The PDK used here is ASAP7 with modified .lib files: the timing, capacitance and power values were changed, while the .lef, .gds and wire RC files are unchanged. All results below are for the modified .lib, and differ from what the original PDK gives.

### src/rtl/snn_pkg.sv
// Shared SNN constants and the serialized spike event record.
package snn_pkg;

    localparam int N_INPUT  = 8;
    localparam int N_HIDDEN = 30;
    localparam int IDX_W    = 5;
    localparam int TS_W     = 16;

    localparam logic LAYER_INPUT  = 1'b0;
    localparam logic LAYER_HIDDEN = 1'b1;

    typedef struct packed {
        logic             layer;
        logic [IDX_W-1:0] index;
        logic [TS_W-1:0]  timestamp;
    } evt_t;

endpackage

### src/rtl/lowest_set_encoder.sv
// Combinational priority encoder: reports the lowest set bit of a vector.
module lowest_set_encoder #(
    parameter int WIDTH = 8,
    parameter int IDX_W = 5
) (
    input  logic [WIDTH-1:0] bits,
    output logic             found,
    output logic [IDX_W-1:0] index
);

    always_comb begin
        found = 1'b0;
        index = '0;
        // Scanning downward lets the lowest set bit overwrite the result last.
        for (int i = WIDTH - 1; i >= 0; i--) begin
            if (bits[i]) begin
                found = 1'b1;
                index = IDX_W'(i);
            end
        end
    end

endmodule

### src/rtl/spike_event_serializer.sv
// Collects per-cycle edge pulses from two layers into pending masks and
// streams them out as single-neuron events over a valid/ready handshake.
module spike_event_serializer
    import snn_pkg::*;
#(
    parameter int N_INPUT  = snn_pkg::N_INPUT,
    parameter int N_HIDDEN = snn_pkg::N_HIDDEN,
    parameter int IDX_W    = snn_pkg::IDX_W,
    parameter int TS_W     = snn_pkg::TS_W,
    parameter int DROP_W   = 8
) (
    input  logic                clk,
    input  logic                rst,
    input  logic                boot_mode,
    input  logic [N_INPUT-1:0]  input_layer_edge,
    input  logic [N_HIDDEN-1:0] hidden_layer_edge,
    input  logic                ts_tick,
    output logic                evt_valid,
    input  logic                evt_ready,
    output logic                evt_layer,
    output logic [IDX_W-1:0]    evt_index,
    output logic [TS_W-1:0]     evt_timestamp,
    output logic                overrun,
    output logic [DROP_W-1:0]   drop_count,
    output logic                idle
);

    logic [N_INPUT-1:0]  p_in;
    logic [N_HIDDEN-1:0] p_hid;
    logic [N_INPUT-1:0]  edge_in;
    logic [N_HIDDEN-1:0] edge_hid;
    logic [N_INPUT-1:0]  grant_in;
    logic [N_HIDDEN-1:0] grant_hid;
    logic [TS_W-1:0]     ts;
    logic                in_found;
    logic                hid_found;
    logic [IDX_W-1:0]    in_idx;
    logic [IDX_W-1:0]    hid_idx;
    logic                free;
    logic                collide;

    lowest_set_encoder #(.WIDTH(N_INPUT), .IDX_W(IDX_W)) enc_in (
        .bits  (p_in),
        .found (in_found),
        .index (in_idx)
    );

    lowest_set_encoder #(.WIDTH(N_HIDDEN), .IDX_W(IDX_W)) enc_hid (
        .bits  (p_hid),
        .found (hid_found),
        .index (hid_idx)
    );

    assign edge_in  = input_layer_edge & {N_INPUT{!boot_mode}};
    assign edge_hid = hidden_layer_edge & {N_HIDDEN{!boot_mode}};
    assign free     = !evt_valid || evt_ready;

    always_comb begin
        grant_in  = '0;
        grant_hid = '0;
        if (free) begin
            if (in_found) begin
                grant_in = N_INPUT'(1) << in_idx;
            end else if (hid_found) begin
                grant_hid = N_HIDDEN'(1) << hid_idx;
            end
        end
    end

    // A re-fire onto the bit being granted this cycle is a fresh event, not a loss.
    assign collide = (|(p_in & ~grant_in & edge_in))
                   | (|(p_hid & ~grant_hid & edge_hid));

    assign idle = (p_in == '0) && (p_hid == '0) && !evt_valid;

    always_ff @(posedge clk) begin
        if (rst) begin
            p_in          <= '0;
            p_hid         <= '0;
            evt_valid     <= 1'b0;
            evt_layer     <= 1'b0;
            evt_index     <= '0;
            evt_timestamp <= '0;
            ts            <= '0;
            overrun       <= 1'b0;
            drop_count    <= '0;
        end else begin
            p_in  <= (p_in & ~grant_in) | edge_in;
            p_hid <= (p_hid & ~grant_hid) | edge_hid;

            if (free) begin
                if (in_found) begin
                    evt_valid     <= 1'b1;
                    evt_layer     <= LAYER_INPUT;
                    evt_index     <= in_idx;
                    evt_timestamp <= ts;
                end else if (hid_found) begin
                    evt_valid     <= 1'b1;
                    evt_layer     <= LAYER_HIDDEN;
                    evt_index     <= hid_idx;
                    evt_timestamp <= ts;
                end else begin
                    evt_valid <= 1'b0;
                end
            end

            if (boot_mode) begin
                ts <= '0;
            end else if (ts_tick) begin
                ts <= ts + 1'b1;
            end

            if (collide) begin
                overrun <= 1'b1;
                if (drop_count != '1) begin
                    drop_count <= drop_count + 1'b1;
                end
            end
        end
    end

endmodule
### config.mk
export PLATFORM = asap7
export DESIGN_NAME = spike_event_serializer
export DESIGN_NICKNAME = d
export VERILOG_FILES = /design/src/rtl/snn_pkg.sv /design/src/rtl/lowest_set_encoder.sv /design/src/rtl/spike_event_serializer.sv
export SDC_FILE = /design/constraint.sdc
export NUM_CORES = 1
export LEC_CHECK = 0
export ABC_AREA = 1
export BC_NLDM_LIB_FILES = /design/modified/asap7sc7p5t_AO_RVT_FF_nldm_211120.lib /design/modified/asap7sc7p5t_INVBUF_RVT_FF_nldm_220122.lib /design/modified/asap7sc7p5t_OA_RVT_FF_nldm_211120.lib /design/modified/asap7sc7p5t_SIMPLE_RVT_FF_nldm_211120.lib /design/modified/asap7sc7p5t_SEQ_RVT_FF_nldm_220123.lib
export BUFFER_PORTS_ARGS = -buffer_cell BUFx2_ASAP7_75t_R
export CELL_PAD_IN_SITES_DETAIL_PLACEMENT = 0
export CELL_PAD_IN_SITES_GLOBAL_PLACEMENT = 1
export CORE_ASPECT_RATIO = 0.9
export CORE_MARGIN = 1
export CORE_UTILIZATION = 40
export CORNER = BC
export CTS_BUF_LIST = BUFx2_ASAP7_75t_R BUFx4_ASAP7_75t_R BUFx8_ASAP7_75t_R
export CTS_CLUSTER_DIAMETER = 25
export CTS_CLUSTER_SIZE = 28
export DETAILED_ROUTE_END_ITERATION = 8
export PLACE_DENSITY = 0.81
export SLEW_MARGIN = 10
export SYNTH_ARGS = -nofsm -noshare
export SYNTH_HDL_FRONTEND = slang
export SYNTH_SLANG_ARGS = --single-unit
export TNS_END_PERCENT = 20
### constraint.sdc
# times in ps, capacitances in fF
create_clock -name clk -period 457 [get_ports clk]
set_input_delay 22.85 -clock clk [delete_from_list [all_inputs] [get_ports clk]]
set_output_delay 22.85 -clock clk [all_outputs]
set_load 5 [all_outputs]
### asap7_excerpts/config.mk
# Excerpt of asap7/config.mk
# A value set with ?= is a default, which the design's own settings replace.
export DONT_USE_CELLS          = *x1p*_ASAP7* *xp*_ASAP7*
export DONT_USE_CELLS          += SDF* ICG*
export PLACE_DENSITY ?= 0.60
export MIN_ROUTING_LAYER       ?= M2
export MIN_CLK_ROUTING_LAYER   ?= M4
export MAX_ROUTING_LAYER       ?= M7
### asap7_excerpts/tech.lef
# Excerpt of asap7/lef/asap7_tech_1x_201209.lef
LAYER M1
  TYPE ROUTING ;
  DIRECTION VERTICAL ;
  PITCH 0.036 ;
  WIDTH 0.018 ;
END M1
LAYER M2
  TYPE ROUTING ;
  DIRECTION HORIZONTAL ;
  WIDTH 0.018 ;
  PITCH 0.045 0.036 ;
END M2
LAYER M3
  TYPE ROUTING ;
  DIRECTION VERTICAL ;
  PITCH 0.036 ;
  WIDTH 0.018 ;
END M3
LAYER M4
  TYPE ROUTING ;
  DIRECTION HORIZONTAL ;
  PITCH 0.048 ;
  WIDTH 0.024 ;
END M4
LAYER M5
  TYPE ROUTING ;
  DIRECTION VERTICAL ;
  PITCH 0.048 ;
  WIDTH 0.024 ;
END M5
LAYER M6
  TYPE ROUTING ;
  DIRECTION HORIZONTAL ;
  PITCH 0.064 ;
  WIDTH 0.032 ;
END M6
LAYER M7
  TYPE ROUTING ;
  DIRECTION VERTICAL ;
  PITCH 0.064 ;
  WIDTH 0.032 ;
  TYPE ROUTING ;
  DIRECTION VERTICAL ;
END M7
# Excerpt of asap7/lef/asap7sc7p5t_28_R_1x_220121a.lef
SITE asap7sc7p5t
  CLASS CORE ;
  SIZE 0.054 BY 0.270 ;
END asap7sc7p5t
### asap7_excerpts/setRC.tcl
# Excerpt of asap7/setRC.tcl
# Resistance in kohm and capacitance in fF, per um of wire. Final timing uses extracted values instead.
set_layer_rc -layer M2 -resistance 4.62311E-02 -capacitance 1.84542E-01
set_layer_rc -layer M3 -resistance 3.63251E-02 -capacitance 1.53955E-01
set_layer_rc -layer M4 -resistance 2.03083E-02 -capacitance 1.89434E-01
set_layer_rc -layer M5 -resistance 1.93005E-02 -capacitance 1.71593E-01
set_layer_rc -layer M6 -resistance 1.18619E-02 -capacitance 1.76146E-01
set_layer_rc -layer M7 -resistance 1.25311E-02 -capacitance 1.47030E-01
set_wire_rc -signal -resistance 3.23151E-02 -capacitance 1.73323E-01
set_wire_rc -clock -resistance 5.13971E-02 -capacitance 1.44549E-01
### asap7_excerpts/modified/cells.lib
/* Modified .lib (not the original ASAP7 values) */
/* An excerpt, not the whole library; the values are the modified ones that the flow read. It holds,
   for a selection of cell families, the type with the most instances after synthesis of the first
   run. It also covers part of the worst setup path after layout of the first run. Delay tables are
   given for some arcs of that path, cut to the rows and columns near its slews and loads. Further
   tables are examples, with their first few index points only. All files have the units and
   conditions of the first. Other cells, attributes and tables are omitted. */
/* /design/modified/asap7sc7p5t_AO_RVT_FF_nldm_211120.lib (modified) */
library (asap7sc7p5t_AO_RVT_FF_nldm_211120) {
  delay_model : table_lookup;
  capacitive_load_unit (1,ff);
  leakage_power_unit : "1pW";
  time_unit : "1ps";
  voltage_unit : "1V";
  nom_voltage : 0.77;
  lu_table_template (delay_template_7x7_x1) {
    variable_1 : input_net_transition;
    variable_2 : total_output_net_capacitance;
  }
  power_lut_template (power_template_7x7_x1) {
    variable_1 : input_transition_time;
    variable_2 : total_output_net_capacitance;
  }
  cell (AOI21x1_ASAP7_75t_R) {
    area : 0.11664;
    leakage_power () {
      value : 72.7133;
    }
    pin (Y) {
      direction : output;
      function : "(!A1 * !B) + (!A2 * !B)";
      timing () {
        related_pin : "A2";
        timing_sense : negative_unate;
        timing_type : combinational;
        cell_fall (delay_template_7x7_x1) {
          index_1 ("10, 20");
          index_2 ("1.44, 2.88");
          values ( \
            "8.6828, 11.6819", \
            "10.2478, 13.5741" \
          );
        }
      }
      internal_power () {
        related_pin : "B";
        when : "(!A1 * !A2)";
        rise_power (power_template_7x7_x1) {
          index_1 ("5, 10");
          index_2 ("0.36, 0.72");
          values ( \
            "0.363776, 0.369132", \
            "0.357654, 0.360625" \
          );
        }
      }
    }
    pin (A1) {
      direction : input;
      capacitance : 1.153;
    }
    pin (A2) {
      direction : input;
      capacitance : 1.01349;
    }
    pin (B) {
      direction : input;
      capacitance : 1.15471;
    }
  }
}
/* /design/modified/asap7sc7p5t_INVBUF_RVT_FF_nldm_220122.lib (modified) */
library (asap7sc7p5t_INVBUF_RVT_FF_nldm_211120) {
  lu_table_template (delay_template_7x7_x1) {
    variable_1 : input_net_transition;
    variable_2 : total_output_net_capacitance;
  }
  cell (BUFx2_ASAP7_75t_R) {
    area : 0.0729;
    leakage_power () {
      value : 100.025;
    }
    pin (Y) {
      direction : output;
      function : "A";
    }
    pin (A) {
      direction : input;
      capacitance : 0.640517;
    }
  }
  cell (BUFx3_ASAP7_75t_R) {
    area : 0.08748;
    pin (Y) {
      direction : output;
      function : "A";
      timing () {
        related_pin : "A";
        timing_sense : positive_unate;
        timing_type : combinational;
        cell_fall (delay_template_7x7_x1) {
          index_1 ("20, 40");
          index_2 ("1.44, 2.88");
          values ( \
            "21.4293, 23.4713", \
            "27.2503, 29.4557" \
          );
        }
      }
    }
    pin (A) {
      direction : input;
      capacitance : 0.769799;
    }
  }
  cell (INVx1_ASAP7_75t_R) {
    area : 0.04374;
    leakage_power () {
      value : 43.3795;
    }
    pin (Y) {
      direction : output;
      function : "!A";
      timing () {
        related_pin : "A";
        timing_sense : negative_unate;
        timing_type : combinational;
        cell_fall (delay_template_7x7_x1) {
          index_1 ("10, 20");
          index_2 ("0.72, 1.44");
          values ( \
            "6.38326, 8.57165", \
            "8.03671, 10.973" \
          );
        }
      }
    }
    pin (A) {
      direction : input;
      capacitance : 0.587996;
    }
  }
}
/* /design/modified/asap7sc7p5t_OA_RVT_FF_nldm_211120.lib (modified) */
library (asap7sc7p5t_OA_RVT_FF_nldm_211120) {
  lu_table_template (delay_template_7x7_x1) {
    variable_1 : input_net_transition;
    variable_2 : total_output_net_capacitance;
  }
  power_lut_template (power_template_7x7_x1) {
    variable_1 : input_transition_time;
    variable_2 : total_output_net_capacitance;
  }
  cell (OA211x2_ASAP7_75t_R) {
    area : 0.11664;
    pin (Y) {
      direction : output;
      function : "(A1 * B * C) + (A2 * B * C)";
      timing () {
        related_pin : "A1";
        timing_sense : positive_unate;
        timing_type : combinational;
        cell_fall (delay_template_7x7_x1) {
          index_1 ("5, 10, 20");
          index_2 ("1.44, 2.88, 5.76");
          values ( \
            "38.2086, 42.9696, 50.7422", \
            "39.9832, 44.7673, 52.5338", \
            "43.6688, 48.424, 56.1694" \
          );
        }
      }
    }
    pin (A1) {
      direction : input;
      capacitance : 0.508696;
    }
    pin (A2) {
      direction : input;
      capacitance : 0.536194;
    }
    pin (B) {
      direction : input;
      capacitance : 0.410796;
    }
    pin (C) {
      direction : input;
      capacitance : 0.420425;
    }
  }
  cell (OA21x2_ASAP7_75t_R) {
    area : 0.10206;
    leakage_power () {
      value : 81.6912;
    }
    pin (Y) {
      direction : output;
      function : "(A1 * B) + (A2 * B)";
      internal_power () {
        related_pin : "B";
        when : "(!A1 * A2)";
        rise_power (power_template_7x7_x1) {
          index_1 ("5, 10, 20");
          index_2 ("1.44, 2.88");
          values ( \
            "0.296274, 0.309985", \
            "0.288223, 0.301024", \
            "0.281734, 0.290894" \
          );
        }
      }
    }
    pin (A1) {
      direction : input;
      capacitance : 0.581256;
    }
    pin (A2) {
      direction : input;
      capacitance : 0.609581;
    }
    pin (B) {
      direction : input;
      capacitance : 0.598142;
    }
  }
}
/* /design/modified/asap7sc7p5t_SIMPLE_RVT_FF_nldm_211120.lib (modified) */
library (asap7sc7p5t_SIMPLE_RVT_FF_nldm_250407) {
  lu_table_template (delay_template_7x7) {
    variable_1 : input_net_transition;
    variable_2 : total_output_net_capacitance;
  }
  cell (AND2x2_ASAP7_75t_R) {
    area : 0.08748;
    cell_leakage_power : 63.9726;
    leakage_power () {
      value : 63.9726;
    }
    pin (Y) {
      direction : output;
      function : "(A * B)";
    }
    pin (A) {
      direction : input;
      capacitance : 0.62208;
    }
    pin (B) {
      direction : input;
      capacitance : 0.634712;
    }
  }
  cell (AND4x1_ASAP7_75t_R) {
    area : 0.10206;
    pin (Y) {
      direction : output;
      function : "(A * B * C * D)";
      timing () {
        related_pin : "B";
        timing_sense : positive_unate;
        timing_type : combinational;
        cell_rise (delay_template_7x7) {
          index_1 ("10, 20, 40");
          index_2 ("0.72, 1.44");
          values ( \
            "22.098, 25.0994", \
            "24.1455, 27.1404", \
            "27.3719, 30.453" \
          );
        }
      }
    }
    pin (A) {
      direction : input;
      capacitance : 0.723349;
    }
    pin (B) {
      direction : input;
      capacitance : 0.675245;
    }
    pin (C) {
      direction : input;
      capacitance : 0.673322;
    }
    pin (D) {
      direction : input;
      capacitance : 0.693062;
    }
  }
  cell (NAND2x1_ASAP7_75t_R) {
    area : 0.08748;
    cell_leakage_power : 49.6555;
    leakage_power () {
      value : 49.6555;
    }
    pin (Y) {
      direction : output;
      function : "(!A) + (!B)";
      timing () {
        related_pin : "A";
        timing_sense : negative_unate;
        timing_type : combinational;
        cell_rise (delay_template_7x7) {
          index_1 ("5, 10");
          index_2 ("0.72, 1.44, 2.88");
          values ( \
            "12.6406, 15.9042, 22.2484", \
            "15.3122, 18.5954, 24.9827" \
          );
        }
      }
    }
    pin (A) {
      direction : input;
      capacitance : 0.927923;
    }
    pin (B) {
      direction : input;
      capacitance : 0.929273;
    }
  }
  cell (NOR2x1_ASAP7_75t_R) {
    area : 0.08748;
    cell_leakage_power : 49.5427;
    leakage_power () {
      value : 49.5427;
    }
    pin (Y) {
      direction : output;
      function : "(!A * !B)";
      timing () {
        related_pin : "A";
        timing_sense : negative_unate;
        timing_type : combinational;
        cell_rise (delay_template_7x7) {
          index_1 ("5, 10");
          index_2 ("0.72, 1.44, 2.88");
          values ( \
            "12.7678, 16.3226, 23.2753", \
            "15.0612, 18.7295, 25.7169" \
          );
        }
      }
    }
    pin (A) {
      direction : input;
      capacitance : 1.1657;
    }
    pin (B) {
      direction : input;
      capacitance : 1.18148;
    }
  }
  cell (OR4x1_ASAP7_75t_R) {
    area : 0.10206;
    cell_leakage_power : 80.5823;
    leakage_power () {
      value : 80.5823;
    }
    pin (Y) {
      direction : output;
      function : "(A) + (B) + (C) + (D)";
      timing () {
        related_pin : "A";
        timing_sense : positive_unate;
        timing_type : combinational;
        cell_rise (delay_template_7x7) {
          index_1 ("5, 10, 20");
          index_2 ("0.72, 1.44");
          values ( \
            "12.6871, 15.3066", \
            "14.4998, 17.1225", \
            "16.9987, 19.6736" \
          );
        }
      }
    }
    pin (A) {
      direction : input;
      capacitance : 0.742331;
    }
    pin (B) {
      direction : input;
      capacitance : 0.693419;
    }
    pin (C) {
      direction : input;
      capacitance : 0.691937;
    }
    pin (D) {
      direction : input;
      capacitance : 0.712401;
    }
  }
  cell (XOR2x2_ASAP7_75t_R) {
    area : 0.16038;
    cell_leakage_power : 170.338;
    leakage_power () {
      value : 170.338;
    }
    pin (Y) {
      direction : output;
      function : "(A * !B) + (!A * B)";
      timing () {
        related_pin : "A";
        timing_sense : non_unate;
        timing_type : combinational;
        cell_rise (delay_template_7x7) {
          index_1 ("5, 10, 20");
          index_2 ("1.44, 2.88, 5.76");
          values ( \
            "45.5335, 50.6295, 59.3044", \
            "48.4259, 53.53, 62.2032", \
            "53.4561, 58.5645, 67.2431" \
          );
        }
      }
    }
    pin (A) {
      direction : input;
      capacitance : 0.836494;
    }
    pin (B) {
      direction : input;
      capacitance : 0.908662;
    }
  }
}
/* /design/modified/asap7sc7p5t_SEQ_RVT_FF_nldm_220123.lib (modified) */
library (asap7sc7p5t_SEQ_RVT_FF_nldm_220123) {
  lu_table_template (delay_template_7x7) {
    variable_1 : input_net_transition;
    variable_2 : total_output_net_capacitance;
  }
  power_lut_template (passive_power_template_7x1) {
    variable_1 : input_transition_time;
  }
  cell (DFFHQNx1_ASAP7_75t_R) {
    area : 0.2916;
    leakage_power () {
      value : 131.107;
    }
    pin (QN) {
      direction : output;
      function : "IQN";
      timing () {
        related_pin : "CLK";
        timing_sense : non_unate;
        timing_type : rising_edge;
        cell_fall (delay_template_7x7) {
          index_1 ("10, 20, 40");
          index_2 ("0.72, 1.44, 2.88, 5.76");
          values ( \
            "49.2692, 54.483, 62.9187, 75.8528", \
            "53.2331, 58.4483, 66.8752, 79.8135", \
            "58.9741, 64.1733, 72.5982, 85.5363" \
          );
        }
      }
    }
    pin (CLK) {
      direction : input;
      capacitance : 0.495909;
      internal_power () {
        when : "(!D * !QN)";
        fall_power (passive_power_template_7x1) {
          index_1 ("5, 10");
          values ( \
            "0.905123, 0.897817" \
          );
        }
      }
    }
    pin (D) {
      direction : input;
      capacitance : 0.590282;
    }
    ff (IQN,IQNN) {
      clocked_on : "CLK";
      next_state : "!D";
    }
  }
}
(results with the modified .lib)
# --- The excerpt's cells in the synthesized netlist of the first run ---
synth_cell_usage:
  columns: ["lib_cell", "count", "total_area_um2"]
  rows:
  - ["INVx1", 130, 5.686]
  - ["OA21x2", 87, 8.879]
  - ["DFFHQNx1", 86, 25.078]
  - ["AND2x2", 83, 7.261]
  - ["AOI21x1", 76, 8.865]
  - ["NAND2x1", 29, 2.537]
  - ["BUFx2", 17, 1.239]
  - ["AND4x1", 11, 1.123]
  - ["XOR2x2", 4, 0.642]
  - ["OA211x2", 4, 0.467]
  - ["NOR2x1", 3, 0.262]
  - ["OR4x1", 1, 0.102]
  - ["BUFx3", 1, 0.087]
  - ["types not in the excerpt (13)", 123, 11.854]
  - ["all cells", 655, 74.081]

# --- Cell delays on the worst setup path of the routed design of the first run ---
# With extracted wires. A load is pins plus wire; the timer also models wire resistance, so a delay can differ from the table's value at that load.
layout_launch:
  path_type: "flip-flop to flip-flop"
  launch_clock_arrival_ps: 63.3
layout_arcs:
  columns: ["lib_cell", "arc", "edges", "input_wire_delay_ps", "input_slew_ps", "fanout", "load_cap_fF", "cell_delay_ps"]
  rows:
  - ["DFFHQNx1", "CLK to QN", "rise to fall", 0.0, 25.5, 2, 1.56, 60.7]
  - ["BUFx3", "A to Y", "fall to fall", 0.1, 26.4, 3, 2.65, 24.9]
  - ["AND2x2", "A to Y", "fall to fall", 0.4, 10.9, 2, 2.08, 18.4]
  - ["OA211x2", "A2 to Y", "fall to fall", 0.3, 10.4, 1, 0.63, 37.8]
  - ["OA211x2", "A1 to Y", "fall to fall", 0.1, 15.9, 1, 0.65, 39.5]
  - ["INVx1", "A to Y", "fall to rise", 0.0, 16.5, 1, 0.81, 8.9]
  - ["AND3x1", "A to Y", "rise to rise", 0.1, 10.3, 1, 1.26, 20.1]
  - ["OA21x2", "A1 to Y", "rise to rise", 0.2, 13.5, 1, 0.71, 29.0]
  - ["INVx1", "A to Y", "rise to fall", 0.1, 11.9, 1, 1.12, 8.0]
  - ["AOI21x1", "A2 to Y", "fall to rise", 0.1, 9.4, 1, 0.68, 8.7]
  - ["INVx1", "A to Y", "rise to fall", 0.0, 14.8, 1, 1.21, 8.8]
  - ["AOI21x1", "A2 to Y", "fall to rise", 0.1, 10.6, 1, 1.41, 10.9]
  - ["INVx1", "A to Y", "rise to fall", 0.3, 19.0, 1, 1.20, 9.7]
  - ["AOI21x1", "A1 to Y", "fall to rise", 0.1, 11.6, 7, 6.98, 25.0]
  - ["INVx3", "A to Y", "rise to fall", 0.6, 49.6, 3, 3.14, 12.2]
  - ["AOI211x1", "C to Y", "fall to rise", 0.4, 16.4, 3, 3.87, 24.3]
  - ["AND2x2", "A to Y", "rise to rise", 0.2, 46.1, 2, 2.43, 23.0]
  - ["AOI21x1", "A2 to Y", "rise to fall", 0.3, 12.8, 2, 2.01, 10.3]
  - ["AOI22x1", "B1 to Y", "fall to rise", 0.3, 24.1, 1, 0.79, 13.8]
  - ["AND4x1", "B to Y", "rise to rise", 0.1, 15.9, 1, 1.41, 26.1]
  - ["AND3x4", "B to Y", "rise to rise", 0.1, 15.2, 2, 2.18, 22.6]
  - ["AOI21x1", "A1 to Y", "rise to fall", 0.3, 9.7, 4, 6.28, 19.1]
  - ["BUFx6f", "A to Y", "fall to fall", 0.4, 33.9, 3, 3.27, 25.0]
  - ["AOI21x1", "A2 to Y", "fall to rise", 0.2, 9.1, 1, 0.67, 8.6]
  - ["AND2x2", "A to Y", "rise to rise", 0.1, 16.3, 1, 0.71, 16.1]
layout_capture:
  t_arrival_ps: 579.6
  required_time_ps: 510.4
  setup_slack_ps: -69.2

(results with the modified .lib)
==> reports/summary.json, run 1 <==
{
  "area_growth": {"value": 21.4, "unit": "%"},
  "fp.dieW": {"value": 16.3, "unit": "um"},
  "violations_in_the_final_reports": {"value": "negative setup slack"},
  "synth-main-ff-cell": {"value": "DFFHQNx1_ASAP7_75t_R"},
  "detailroute.via_count": {"value": 5844},
  "critical_path.top_delay_family": {"value": "compound AO/OA/AOI/OAI gates"},
  "rsz0062_at_grt": {"value": "yes"},
  "firstDrtPassIters": {"value": 3},
  "drive_gt1_share": {"value": 47.8, "unit": "%"},
  "fmax": {"value": 1900, "unit": "MHz"},
  "floorplan.rows": {"value": 47},
  "yosysWarnings": {"value": 1},
  "grt_start_max_net_pins": {"value": 59},
  "cts_sinks": {"value": 86},
  "layout.cell_area.non_filler": {"value": 89.9, "unit": "sq um"},
  "setup-violations-final": {"value": 9},
  "synth_seq_cells": {"value": 86},
  "worstHoldPathType": {"value": "input pin to flip-flop"},
  "layout_min_cycle_time": {"value": 526, "unit": "ps"},
  "cpMostUsedCell": {"value": "AOI21x1_ASAP7_75t_R"},
  "timing.critical_path.from_type": {"value": "flip-flop"},
  "fin_nets": {"value": 852},
  "dominant_cell_type_by_area_after_synthesis": {"value": "DFFHQNx1_ASAP7_75t_R"},
  "type_of_the_worst_setup_path": {"value": "flip-flop to flip-flop"},
  "critPathSlowestCell": {"value": "DFFHQNx1_ASAP7_75t_R"},
  "yosys.area.top_type_share": {"value": 33.9, "unit": "%"},
  "clock_tree.root_cell": {"value": "BUFx4_ASAP7_75t_R"},
  "period_share": {"value": 115, "unit": "%"},
  "worstPathCellList": {"value": "BUFx3, AND2x2, OA211x2, OA211x2, INVx1, AND3x1, OA21x2, INVx1, AOI21x1, INVx1, AOI21x1, INVx1, AOI21x1, INVx3, AOI211x1, AND2x2, AOI21x1, AOI22x1, AND4x1, AND3x4, AOI21x1, BUFx6f, AOI21x1, AND2x2"},
  "relSlewSlack": {"value": 58.8, "unit": "%"},
  "clk_latency": {"value": 65, "unit": "ps"},
  "combinational_family_with_the_most_area_after_synthesis": {"value": "compound AO/OA/AOI/OAI gates"},
  "register_area_share_after_synthesis": {"value": 33.9, "unit": "%"},
  "yosys.area_share.simple": {"value": 22.5, "unit": "%"},
  "post_synth_main_area_contributors": {"value": "DFFHQNx1_ASAP7_75t_R (34%), OA21x2_ASAP7_75t_R (12%), AOI21x1_ASAP7_75t_R (12%), AND2x2_ASAP7_75t_R (9.8%), INVx1_ASAP7_75t_R (7.7%)"},
  "post_synth_xor_area_fraction": {"value": 1.08, "unit": "%"},
  "hold_viol_final": {"value": 0},
  "mostFrequentLayoutCell": {"value": "INVx1_ASAP7_75t_R"},
  "post_synth_inst_count": {"value": 655},
  "p_leak": {"value": 51.6, "unit": "nW"},
  "dieArea": {"value": 244, "unit": "sq um"},
  "synth-adder-area-share": {"value": 0, "unit": "%"},
  "grt_pass1_vias": {"value": 5672},
  "synth-compound-area-share": {"value": 31.3, "unit": "%"},
  "grt_first_pass_wirelength": {"value": 2620, "unit": "um"},
  "gr-usage-all-layers": {"value": 8.25, "unit": "%"},
  "cts_inserted_buffers": {"value": 9},
  "placed_area": {"value": 83.6, "unit": "sq um"},
  "powerDensity": {"value": 9670, "unit": "mW/mm^2"},
  "grt_overflow_total": {"value": 0},
  "final.setup_skew": {"value": 4.76, "unit": "ps"},
  "cts_tree": {"value": "done"},
  "transition_time_at_the_pin_with_the_least_slew_margin": {"value": 132, "unit": "ps"},
  "cp_num_buf_inv": {"value": 7},
  "crit_fanout": {"value": 7},
  "clock_path_buffers": {"value": 2},
  "fp.coreArea": {"value": 182, "unit": "sq um"},
  "dp_hpwl": {"value": 1230, "unit": "um"},
  "route.antenna.remaining_nets": {"value": 0},
  "post_drt_wl_per_cell": {"value": 1.78, "unit": "um"},
  "initial_core_util": {"value": 40.8, "unit": "%"},
  "max_slew_vio_count": {"value": 0},
  "worst_slack": {"value": -69.2, "unit": "ps"},
  "htree_depth": {"value": 3},
  "detail_route.wirelength": {"value": 1620, "unit": "um"},
  "drt-initial-drc-count": {"value": 81},
  "average_size_of_a_mapped_cell": {"value": 0.113, "unit": "sq um"},
  "detail_route.drc_violations": {"value": 0},
  "floorplan.die.height": {"value": 14.9, "unit": "um"},
  "total_nets_after_synthesis": {"value": 698},
  "clock_pin_slew_on_the_worst_setup_and_hold_paths": {"value": 26, "unit": "ps"},
  "antenna_cells": {"value": 0},
  "critical_path_arrival": {"value": 580, "unit": "ps"},
  "final_core_occ": {"value": 49.5, "unit": "%"},
  "io_pins": {"value": 76},
  "detail_route.vias_per_cell": {"value": 6.44},
  "timing.critical_path.slowest_cell_delay": {"value": 61, "unit": "ps"},
  "port-buffer-count": {"value": 75},
  "worst-endpoint-required": {"value": 510, "unit": "ps"},
  "netlist_area": {"value": 74.1, "unit": "sq um"},
  "vdd_ir_drop_max": {"value": 2.75, "unit": "mV"},
  "netlist-cell-type-count": {"value": 26},
  "synth-async-reset-ratio": {"value": 0, "unit": "%"},
  "timing.hold.ws": {"value": 3.88, "unit": "ps"},
  "final_cell_mix": {"value": "INVx1_ASAP7_75t_R (127), BUFx2_ASAP7_75t_R (123), OA21x2_ASAP7_75t_R (87), DFFHQNx1_ASAP7_75t_R (86), AND2x2_ASAP7_75t_R (83)"},
  "total_of_max_cap_violations": {"value": 0},
  "crit_path_end_kind": {"value": "flip-flop"},
  "run_status": {"value": "finished, violations left"},
  "place.gp.congestion": {"value": 0.571}
}
==> path summary, 6_finish.rpt <==
| kind | start | endpoint | slack, ps | depth (start not counted) |
|---|---|---|---|---|
| max | p_hid[27]$_SDFF_PP0_ | drop_count[1]$_SDFFE_PP0P_ | -69 | 24 |
| min | ts_tick | ts[14]$_SDFFE_PP0P_ | 4 | 4 |
| max reg2reg | p_hid[27]$_SDFF_PP0_ | drop_count[1]$_SDFFE_PP0P_ | -69 | 24 |
| min reg2reg | overrun$_SDFFE_PP0P_ | overrun$_SDFFE_PP0P_ | 51 | 1 |
==> registers in the layout (all words and copies together), names as in the netlist <==
register,flops
ts,16
overrun,1
p_in,8
evt_valid,1
evt_timestamp,16
evt_index,5
evt_layer,1
p_hid,30
drop_count,8
==> cell usage after synthesis (4+ instances only) <==
library cell,count
NAND2x1_ASAP7_75t_R,29
AOI21x1_ASAP7_75t_R,76
BUFx2_ASAP7_75t_R,17
DFFHQNx1_ASAP7_75t_R,86
AND2x2_ASAP7_75t_R,83
AOI22x1_ASAP7_75t_R,12
INVx2_ASAP7_75t_R,20
OA211x2_ASAP7_75t_R,4
AND4x1_ASAP7_75t_R,11
AOI211x1_ASAP7_75t_R,7
INVx1_ASAP7_75t_R,130
AND3x1_ASAP7_75t_R,55
OA21x2_ASAP7_75t_R,87
AO21x1_ASAP7_75t_R,18
XOR2x2_ASAP7_75t_R,4
==> worst register-to-register path, stage delays in order (launching register included) <==
cell and delay, ps:
DFFHQNx1_ASAP7_75t_R 61, BUFx3_ASAP7_75t_R 25, AND2x2_ASAP7_75t_R 19, OA211x2_ASAP7_75t_R 38, OA211x2_ASAP7_75t_R 40, INVx1_ASAP7_75t_R 9, AND3x1_ASAP7_75t_R 20, OA21x2_ASAP7_75t_R 29
INVx1_ASAP7_75t_R 8, AOI21x1_ASAP7_75t_R 9, INVx1_ASAP7_75t_R 9, AOI21x1_ASAP7_75t_R 11, INVx1_ASAP7_75t_R 10, AOI21x1_ASAP7_75t_R 25, INVx3_ASAP7_75t_R 13, AOI211x1_ASAP7_75t_R 25
AND2x2_ASAP7_75t_R 23, AOI21x1_ASAP7_75t_R 11, AOI22x1_ASAP7_75t_R 14, AND4x1_ASAP7_75t_R 26, AND3x4_ASAP7_75t_R 23, AOI21x1_ASAP7_75t_R 19, BUFx6f_ASAP7_75t_R 25, AOI21x1_ASAP7_75t_R 9
AND2x2_ASAP7_75t_R 16
==> area by class of cell <==
class,count,area (sq um)
Fill cell,1022,91.6
Inverter,152,7.09
Clock buffer,9,0.919
Multi-Input combinational cell,399,40.9
Sequential cell,86,25.1
Clock inverter,7,0.860
Timing Repair Buffer,161,12.4
Tap cell,94,2.74
==> what timing repair did <==
item                                    CTS  global route
hold endpoints to repair                 51             1
resized for setup                         4             5
pin swaps                                13            11
setup buffers                             7             1
hold buffers                             47             1
endpoints found under the setup margin    9             9
==> per-layer routing <==
layer	GRT usage, %	share of wire, %	vias up	wire length, um
M7	0	0	-	0
M3	16.3	48	277	770
M5	2.18	3.0	0	48
M6	0	0	0	0
M4	2.58	8.9	44	144
M1	-	-	2426	-
M2	19.1	41	3097	657
==> stage by stage <==
step                TNS, ps  worst slack, ps  total power [W]  std cells
finish                 -547            -69.2         0.000869        908
global route           -721            -85.4         0.000890        908
CTS                    -500            -64.5         0.000867        906
detailed placement     -577            -68.3         0.000667        836
global placement       -572            -66.9         0.000666        836
floorplan              -332            -44.7         0.000610        655
==> kinds of logic after synthesis <==
| family | count (synthesis) |
|---|---|
| AOI/OAI and AO/OA | 207 |
| DFF | 86 |
| and+or+nand+nor | 187 |
| buffers and inverters | 170 |
| xor gates and xnor gates | 5 |
==> power by group <==
group / switching [W] / internal [W]
sequential: 0.0000156 / 0.000372
combinational: 0.000121 / 0.000171
clock: 0.000107 / 0.0000823
No activity file was read; power rests on OpenSTA's default activity.
==> run 2: changes to the inputs <==
--- a/config.mk
+++ b/config.mk
@@ -18,7 +18,7 @@
 export CTS_CLUSTER_DIAMETER = 25
 export CTS_CLUSTER_SIZE = 28
 export DETAILED_ROUTE_END_ITERATION = 8
-export PLACE_DENSITY = 0.81
+export PLACE_DENSITY = 0.77
 export SLEW_MARGIN = 10
 export SYNTH_ARGS = -nofsm -noshare
 export SYNTH_HDL_FRONTEND = slang
==> constraint.sdc (replaced) <==
# times in ps, capacitances in fF
create_clock -name clk -period 457 [get_ports clk]
set_input_delay 22.85 -clock clk [delete_from_list [all_inputs] [get_ports clk]]
set_output_delay 22.85 -clock clk [all_outputs]
set_load 10 [all_outputs]
(results with the modified .lib)
==> run 2 against run 1 <==
Clock skew shrank 0.21 ps. Sequential power is essentially flat. Via count shrank 1.6%. Total power grew 1.7%. Setup slack gained 7.3 ps. The run still ends with negative setup slack unresolved. Clock power grew 4%. Final cell count shrank 0.66%. Cell area shrank 0.18%. Critical path type unchanged.
==> reports/summary.json, run 2 (synthesized netlist as in run 1, its figures left out) <==
{
  "worstHoldPathType": {"value": "input pin to flip-flop"},
  "floorplan.rows": {"value": 47},
  "top_register": {"value": "p_hid"},
  "mostFrequentLayoutCell": {"value": "INVx1_ASAP7_75t_R"},
  "power.combinational.fraction": {"value": 33.7, "unit": "%"},
  "floorplan.die.height": {"value": 14.9, "unit": "um"},
  "clk_latency": {"value": 65, "unit": "ps"},
  "port-buffer-count": {"value": 75},
  "setup-violations-final": {"value": 9},
  "worst_slack": {"value": -61.9, "unit": "ps"},
  "fmax": {"value": 1930, "unit": "MHz"},
  "antenna_cells": {"value": 0},
  "fp.coreArea": {"value": 182, "unit": "sq um"},
  "power.net_switching": {"value": 0.000259, "unit": "W"},
  "global_route.usage.m4": {"value": 3.02, "unit": "%"},
  "max_slew_vio_count": {"value": 0},
  "clock_tree.root_cell": {"value": "BUFx4_ASAP7_75t_R"},
  "grt.m3_usage": {"value": 15.3, "unit": "%"},
  "run_status": {"value": "finished, violations left"},
  "place_ws": {"value": -69.7, "unit": "ps"},
  "final_cell_mix": {"value": "INVx1_ASAP7_75t_R (126), BUFx2_ASAP7_75t_R (123), OA21x2_ASAP7_75t_R (87), DFFHQNx1_ASAP7_75t_R (86), AND2x2_ASAP7_75t_R (83)"},
  "grt_pass1_vias": {"value": 5571},
  "area_growth": {"value": 21.2, "unit": "%"},
  "cts_tree": {"value": "done"},
  "crit_path_end_kind": {"value": "flip-flop"},
  "grt_start_max_net_pins": {"value": 59},
  "switching_share_of_power": {"value": 29.3, "unit": "%"},
  "detail_route.drc_violations": {"value": 0},
  "drive_gt1_share": {"value": 47.4, "unit": "%"},
  "globalRoutem2Util": {"value": 19.6, "unit": "%"},
  "detailroute.via_count": {"value": 5750},
  "powerDensity": {"value": 9850, "unit": "mW/mm^2"},
  "io_pins": {"value": 76},
  "layout_min_cycle_time": {"value": 519, "unit": "ps"},
  "post_drt_wl_per_cell": {"value": 1.78, "unit": "um"},
  "drt-initial-drc-count": {"value": 148},
  "initial_core_util": {"value": 40.8, "unit": "%"},
  "gr-usage-all-layers": {"value": 8.21, "unit": "%"},
  "place.detailed.instances": {"value": 834},
  "firstDrtPassIters": {"value": 4},
  "critical_path_arrival": {"value": 573, "unit": "ps"},
  "rsz0062_at_grt": {"value": "yes"},
  "violations_in_the_final_reports": {"value": "negative setup slack"},
  "cts_sinks": {"value": 86},
  "largest_registers": {"value": "p_hid (30), evt_timestamp (16), ts (16)"},
  "grt_first_pass_wirelength": {"value": 2600, "unit": "um"},
  "largest_reg_flops": {"value": 30},
  "p_leak": {"value": 50.8, "unit": "nW"},
  "fill_cells": {"value": 1015},
  "power_frac_clock": {"value": 22.4, "unit": "%"},
  "dieArea": {"value": 244, "unit": "sq um"},
  "final.setup_skew": {"value": 4.55, "unit": "ps"},
  "crit_fanout": {"value": 6},
  "total_of_max_cap_violations": {"value": 0},
  "clock_path_buffers": {"value": 2},
  "route.antenna.remaining_nets": {"value": 0},
  "place.gp.congestion": {"value": 0.583},
  "htree_depth": {"value": 3},
  "fin_nets": {"value": 846},
  "detail_route.wirelength": {"value": 1610, "unit": "um"},
  "fp.dieW": {"value": 16.3, "unit": "um"},
  "detail_route.vias_per_cell": {"value": 6.37},
  "clock_pin_slew_on_the_worst_setup_and_hold_paths": {"value": 28, "unit": "ps"},
  "finish.cell_count_without_fillers": {"value": 902},
  "transition_time_at_the_pin_with_the_least_slew_margin": {"value": 139, "unit": "ps"},
  "hold_viol_final": {"value": 0},
  "vdd_ir_drop_max": {"value": 2.70, "unit": "mV"},
  "globalRoute.busiestLayer": {"value": "M2"},
  "worst-endpoint-required": {"value": 511, "unit": "ps"},
  "relSlewSlack": {"value": 56.6, "unit": "%"},
  "timing.critical_path.from_type": {"value": "flip-flop"},
  "cts_inserted_buffers": {"value": 9},
  "grt_overflow_total": {"value": 0},
  "type_of_the_worst_setup_path": {"value": "flip-flop to flip-flop"},
  "seq_power_share": {"value": 43.9, "unit": "%"},
  "period_share": {"value": 114, "unit": "%"},
  "internal-power": {"value": 0.000625, "unit": "W"},
  "dp_hpwl": {"value": 1240, "unit": "um"}
}
run 2: changes by cell type in the layout (fill, tap and decap cells not counted), moves of 2 or more:
| cell | previous run | this run |
|---|---|---|
| BUFx3_ASAP7_75t_R | 36 | 32 |
| CKINVDCx5p33_ASAP7_75t_R | 0 | 3 |
| INVx4_ASAP7_75t_R | 3 | 0 |
| BUFx6f_ASAP7_75t_R | 2 | 0 |
| INVx3_ASAP7_75t_R | 1 | 3 |
run 2: critical path, cell delays in order, from the launching register on:
cell and delay (ps):
DFFHQNx1_ASAP7_75t_R 79, NAND2x1_ASAP7_75t_R 15, OA211x2_ASAP7_75t_R 41, OA211x2_ASAP7_75t_R 40, INVx1_ASAP7_75t_R 10, AND3x1_ASAP7_75t_R 19, OA21x2_ASAP7_75t_R 28, INVx1_ASAP7_75t_R 8
AOI21x1_ASAP7_75t_R 9, INVx1_ASAP7_75t_R 9, AOI21x1_ASAP7_75t_R 9, INVx1_ASAP7_75t_R 10, AOI21x1_ASAP7_75t_R 25, INVx3_ASAP7_75t_R 12, AOI211x1_ASAP7_75t_R 25, AOI21x1_ASAP7_75t_R 14
AOI22x1_ASAP7_75t_R 16, AND2x2_ASAP7_75t_R 17, AND4x1_ASAP7_75t_R 28, AND3x4_ASAP7_75t_R 23, AOI21x1_ASAP7_75t_R 15, BUFx3_ASAP7_75t_R 26, AOI21x1_ASAP7_75t_R 9, AND2x2_ASAP7_75t_R 16
run 2: power groups by stage:
stage | registers, W | clock network, W | logic [W]
floorplan | 0.000401 | 0 | 0.000220
global placement | 0.000401 | 0 | 0.000276
detailed placement | 0.000402 | 0 | 0.000277
CTS | 0.000388 | 0.000200 | 0.000296
global route | 0.000389 | 0.000209 | 0.000310
finish | 0.000388 | 0.000198 | 0.000298
run 2: area by class of cell:
type	instances	area (sq um)	area share [%]
Clock inverter	7	1.36	1.51
Tap cell	94	2.74	3.05
Sequential cell	86	25.1	27.9
Clock buffer	9	0.919	1.02
Inverter	152	7.09	7.89
Multi-Input combinational cell	399	40.8	45.5
Timing Repair Buffer	155	11.8	13.1
run 2: path summary, 6_finish.rpt:
| path | start | end | slack, ps | cells past startpoint |
|---|---|---|---|---|
| worst min register to register | overrun$_SDFFE_PP0P_ | overrun$_SDFFE_PP0P_ | 50 | 1 |
| worst max register to register | p_hid[24]$_SDFF_PP0_ | drop_count[0]$_SDFFE_PP0P_ | -62 | 23 |
| worst min-delay path | ts_tick | ts[11]$_SDFFE_PP0P_ | 4 | 4 |
| worst max-delay path | p_hid[24]$_SDFF_PP0_ | drop_count[0]$_SDFFE_PP0P_ | -62 | 23 |
run 2: repair_timing:
action                     in CTS  in global routing
gates resized for setup         1                  7
hold buffers                   48                  0
pin swaps                      12                 12
setup endpoints to repair       9                 10
setup buffers                   4                  1
hold endpoints to repair       52                  0
run 2: metrics by stage:
step	setup TNS [ps]	total power (W)	hold WS [ps]	utilization, %	area, sq um
final	-473	0.000884	3.99	49.4	89.8
after detailed placement	-584	0.000679	49.5	45.9	83.4
after global routing	-690	0.000909	2.64	49.4	89.8
after floorplan	-336	0.000621	25.8	-	74.1
after global placement	-520	0.000678	49.4	45.9	83.4
after CTS	-533	0.000884	1.90	49.3	89.6
run 2: metal layers:
metal / vias up / wire (um)
M3: 268 / 733
M7: - / 0
M2: 3013 / 678
M1: 2414 / -
M5: 0 / 50
M4: 55 / 145
M6: 0 / 0
==> run 3: changes to the inputs <==
--- a/config.mk
+++ b/config.mk
@@ -5,7 +5,6 @@
 export SDC_FILE = /design/constraint.sdc
 export NUM_CORES = 1
 export LEC_CHECK = 0
-export ABC_AREA = 1
 export BC_NLDM_LIB_FILES = /design/modified/asap7sc7p5t_AO_RVT_FF_nldm_211120.lib /design/modified/asap7sc7p5t_INVBUF_RVT_FF_nldm_220122.lib /design/modified/asap7sc7p5t_OA_RVT_FF_nldm_211120.lib /design/modified/asap7sc7p5t_SIMPLE_RVT_FF_nldm_211120.lib /design/modified/asap7sc7p5t_SEQ_RVT_FF_nldm_220123.lib
 export BUFFER_PORTS_ARGS = -buffer_cell BUFx2_ASAP7_75t_R
 export CELL_PAD_IN_SITES_DETAIL_PLACEMENT = 0
@@ -18,7 +17,7 @@
 export CTS_CLUSTER_DIAMETER = 25
 export CTS_CLUSTER_SIZE = 28
 export DETAILED_ROUTE_END_ITERATION = 8
-export PLACE_DENSITY = 0.77
+export PLACE_DENSITY_LB_ADDON = 0.2
 export SLEW_MARGIN = 10
 export SYNTH_ARGS = -nofsm -noshare
 export SYNTH_HDL_FRONTEND = slang
(results with the modified .lib)
==> run 3 against run 2 <==
The run still ends with negative setup slack unresolved. First-iteration DRC count is 10% higher. Largest power group unchanged. Combinational power is 21% higher. Sequential cell count stayed put. Via count is 14% higher. Register-to-register slack better by 50 ps. Clock skew is 0.60 ps higher. Final cell count is 2.8% higher. Setup slack better by 50 ps. Worst hold slack worse by 2.4 ps. Utilization is 1.7 points higher. Routed wire length is 16% higher.
==> reports/summary.json, run 3 <==
{
  "io_pins": {"value": 76},
  "setup-violations-final": {"value": 8},
  "synth-main-ff-cell": {"value": "DFFHQNx1_ASAP7_75t_R"},
  "clock_pin_slew_on_the_worst_setup_and_hold_paths": {"value": 26, "unit": "ps"},
  "vdd_ir_drop_max": {"value": 2.28, "unit": "mV"},
  "synth_seq_cells": {"value": 86},
  "wl_m2": {"value": 756, "unit": "um"},
  "worst_slack": {"value": -11.4, "unit": "ps"},
  "cts_inserted_buffers": {"value": 9},
  "critical_path_arrival": {"value": 533, "unit": "ps"},
  "drt-initial-drc-count": {"value": 163},
  "seq_power_share": {"value": 41.9, "unit": "%"},
  "max_slew_vio_count": {"value": 0},
  "cts_tree": {"value": "done"},
  "power_frac_clock": {"value": 19.8, "unit": "%"},
  "grt_first_pass_wirelength": {"value": 2930, "unit": "um"},
  "detail_route.drc_violations": {"value": 0},
  "fmax": {"value": 2130, "unit": "MHz"},
  "netlist_area": {"value": 78.2, "unit": "sq um"},
  "post_drt_wl_per_cell": {"value": 2.02, "unit": "um"},
  "drive_gt1_share": {"value": 46.7, "unit": "%"},
  "period_share": {"value": 103, "unit": "%"},
  "worst_r2r_path_depth": {"value": 12},
  "floorplan.die.height": {"value": 15.3, "unit": "um"},
  "antenna_cells": {"value": 0},
  "dp_hpwl": {"value": 1440, "unit": "um"},
  "place.gp.congestion": {"value": 0.561},
  "place_ws": {"value": -19.1, "unit": "ps"},
  "detailroute.via_count": {"value": 6558},
  "relSlewSlack": {"value": 38.7, "unit": "%"},
  "endpoint_of_the_most_critical_setup_path": {"value": "drop_count[6]$_SDFFE_PP0P_"},
  "grt_start_max_net_pins": {"value": 40},
  "transition_time_at_the_pin_with_the_least_slew_margin": {"value": 196, "unit": "ps"},
  "post_synth_main_area_contributors": {"value": "DFFHQNx1_ASAP7_75t_R (32%), AO21x1_ASAP7_75t_R (6.6%), NAND2x1_ASAP7_75t_R (5.5%), OA211x2_ASAP7_75t_R (4.9%), INVx1_ASAP7_75t_R (4.6%)"},
  "setup.reg_to_reg.worst_slack": {"value": -11, "unit": "ps"},
  "grt_overflow_total": {"value": 0},
  "crit_path_end_kind": {"value": "flip-flop"},
  "worstHoldPathType": {"value": "input pin to flip-flop"},
  "clock_tree.root_cell": {"value": "BUFx4_ASAP7_75t_R"},
  "first_element_of_the_critical_path": {"value": "p_hid[24]$_SDFF_PP0_"},
  "powerDensity": {"value": 9650, "unit": "mW/mm^2"},
  "power.net_switching": {"value": 0.000277, "unit": "W"},
  "largest_registers": {"value": "p_hid (30), evt_timestamp (16), ts (16)"},
  "wl_m4": {"value": 151, "unit": "um"},
  "port-buffer-count": {"value": 75},
  "floorplan.rows": {"value": 48},
  "dieArea": {"value": 255, "unit": "sq um"},
  "design_power_total": {"value": 0.000940, "unit": "W"},
  "clk_latency": {"value": 65, "unit": "ps"},
  "detail_route.vias_per_cell": {"value": 7.07},
  "wl_m3": {"value": 904, "unit": "um"},
  "reg2reg_to": {"value": "drop_count[6]$_SDFFE_PP0P_"},
  "switching_share_of_power": {"value": 29.5, "unit": "%"},
  "rsz0062_at_grt": {"value": "yes"},
  "timing.critical_path.from_type": {"value": "flip-flop"},
  "area_growth": {"value": 24.5, "unit": "%"},
  "average_size_of_a_mapped_cell": {"value": 0.124, "unit": "sq um"},
  "type_of_the_worst_setup_path": {"value": "flip-flop to flip-flop"},
  "firstDrtPassIters": {"value": 4},
  "initial_core_util": {"value": 41.1, "unit": "%"},
  "cts_sinks": {"value": 86},
  "internal-power": {"value": 0.000663, "unit": "W"},
  "dominant_cell_type_by_area_after_synthesis": {"value": "DFFHQNx1_ASAP7_75t_R"},
  "mostFrequentLayoutCell": {"value": "BUFx2_ASAP7_75t_R"},
  "hold_viol_final": {"value": 0},
  "htree_depth": {"value": 3},
  "total_nets_after_synthesis": {"value": 675},
  "worst_r2r_start": {"value": "p_hid[24]$_SDFF_PP0_"},
  "yosysWarnings": {"value": 1},
  "synth-async-reset-ratio": {"value": 0, "unit": "%"},
  "timing.hold.ws": {"value": 1.63, "unit": "ps"},
  "final_cell_mix": {"value": "BUFx2_ASAP7_75t_R (131), INVx1_ASAP7_75t_R (84), DFFHQNx1_ASAP7_75t_R (83), BUFx3_ASAP7_75t_R (74), AO21x1_ASAP7_75t_R (58)"},
  "violations_in_the_final_reports": {"value": "negative setup slack"},
  "total_of_max_cap_violations": {"value": 0},
  "layout_min_cycle_time": {"value": 468, "unit": "ps"},
  "top_register": {"value": "p_hid"},
  "post-synth-top-count-cell": {"value": "DFFHQNx1_ASAP7_75t_R"},
  "power.combinational.fraction": {"value": 38.4, "unit": "%"},
  "crit_fanout": {"value": 4},
  "fin_nets": {"value": 870},
  "route.antenna.remaining_nets": {"value": 0},
  "final.setup_skew": {"value": 5.15, "unit": "ps"},
  "post_synth_inst_count": {"value": 632},
  "fp.coreArea": {"value": 190, "unit": "sq um"},
  "yosys.area.top_type_share": {"value": 32.1, "unit": "%"},
  "worst-endpoint-required": {"value": 521, "unit": "ps"},
  "finalSetupTns": {"value": -68.3, "unit": "ps"},
  "netlist-cell-type-count": {"value": 48},
  "fp.dieW": {"value": 16.7, "unit": "um"},
  "register_area_share_after_synthesis": {"value": 32.1, "unit": "%"},
  "p_leak": {"value": 57.3, "unit": "nW"},
  "run_status": {"value": "finished, violations left"},
  "largest_reg_flops": {"value": 30},
  "synth_commonest_cells": {"value": "DFFHQNx1_ASAP7_75t_R (86), INVx1_ASAP7_75t_R (83), AO21x1_ASAP7_75t_R (59)"},
  "grt_pass1_vias": {"value": 6084},
  "clock_path_buffers": {"value": 2},
  "gr-usage-all-layers": {"value": 8.95, "unit": "%"},
  "detail_route.wirelength": {"value": 1870, "unit": "um"}
}
run 3: per-stage QoR:
| stage | utilization (%) | instance area (sq um) | cells |
|---|---|---|---|
| finish | 51.1 | 97.4 | 927 |
| CTS | 50.4 | 96.0 | 916 |
| global placement | 47.2 | 89.9 | 841 |
| floorplan | - | 78.3 | 632 |
| detailed placement | 47.2 | 89.9 | 841 |
| global route | 51.1 | 97.4 | 927 |
run 3: how the worst min path moves through the flow:
stage,from,to,slack [ps],cells after the start
floorplan,hidden_layer_edge[12],p_hid[12]$_SDFF_PP0_,29,2
global route,hidden_layer_edge[8],p_hid[8]$_SDFF_PP0_,1,4
detailed placement,rst,drop_count[7]$_SDFFE_PP0P_,45,2
finish,hidden_layer_edge[14],p_hid[14]$_SDFF_PP0_,2,4
CTS,hidden_layer_edge[14],p_hid[14]$_SDFF_PP0_,0.02,4
global placement,rst,drop_count[7]$_SDFFE_PP0P_,45,2
run 3: layout make-up:
cell class,instances,area (sq um)
multi-input combinational,436,47.4
timing repair buffer,209,16.6
clock buffer,9,0.919
clock inverter,6,0.729
fill,1019,93.0
tap,96,2.80
inverter,85,3.78
sequential,86,25.1
run 3: power by group through the flow:
stage	logic, W	registers (W)	clock network, W
3_3_place_gp	0.000330	0.000407	0
2_1_floorplan	0.000249	0.000408	0
5_1_grt	0.000372	0.000395	0.000196
6_report	0.000361	0.000393	0.000186
4_1_cts	0.000348	0.000393	0.000188
3_5_place_dp	0.000331	0.000407	0
run 3: what timing repair did:
item / 4_1_cts / 5_1_grt
hold buffers: 56 / 0
resized for setup: 2 / 4
setup endpoints to repair: 8 / 8
endpoints found under the hold margin: 36 / 0
setup buffers: 4 / 11
pin swaps: 9 / 26
run 3: worst max-delay path, cell delays in order, from the launching register on:
cell	delay (ps)
DFFHQNx1_ASAP7_75t_R	74
BUFx3_ASAP7_75t_R	26
AND2x2_ASAP7_75t_R	16
AOI21x1_ASAP7_75t_R	7
OA211x2_ASAP7_75t_R	43
OA21x2_ASAP7_75t_R	42
OA21x2_ASAP7_75t_R	39
OA211x2_ASAP7_75t_R	55
OR3x1_ASAP7_75t_R	31
AND5x2_ASAP7_75t_R	23
AND3x4_ASAP7_75t_R	23
OA211x2_ASAP7_75t_R	37
OA211x2_ASAP7_75t_R	51
run 3: kinds of logic after synthesis:
family / share of synthesized area [%]
xor+xnor: 0.615
buf+inv: 7.72
flops: 32.1
simple gates: 28.3
compound gates: 31.3
run 3: per-layer routing:
layer	global-route usage [%]	share of wire, %	vias up
M7	0	0	-
M6	0	0	0
M5	2.49	2.9	0
M4	1.96	8.1	60
M3	18.3	48	365
M2	20.6	40	3513
M1	-	-	2620
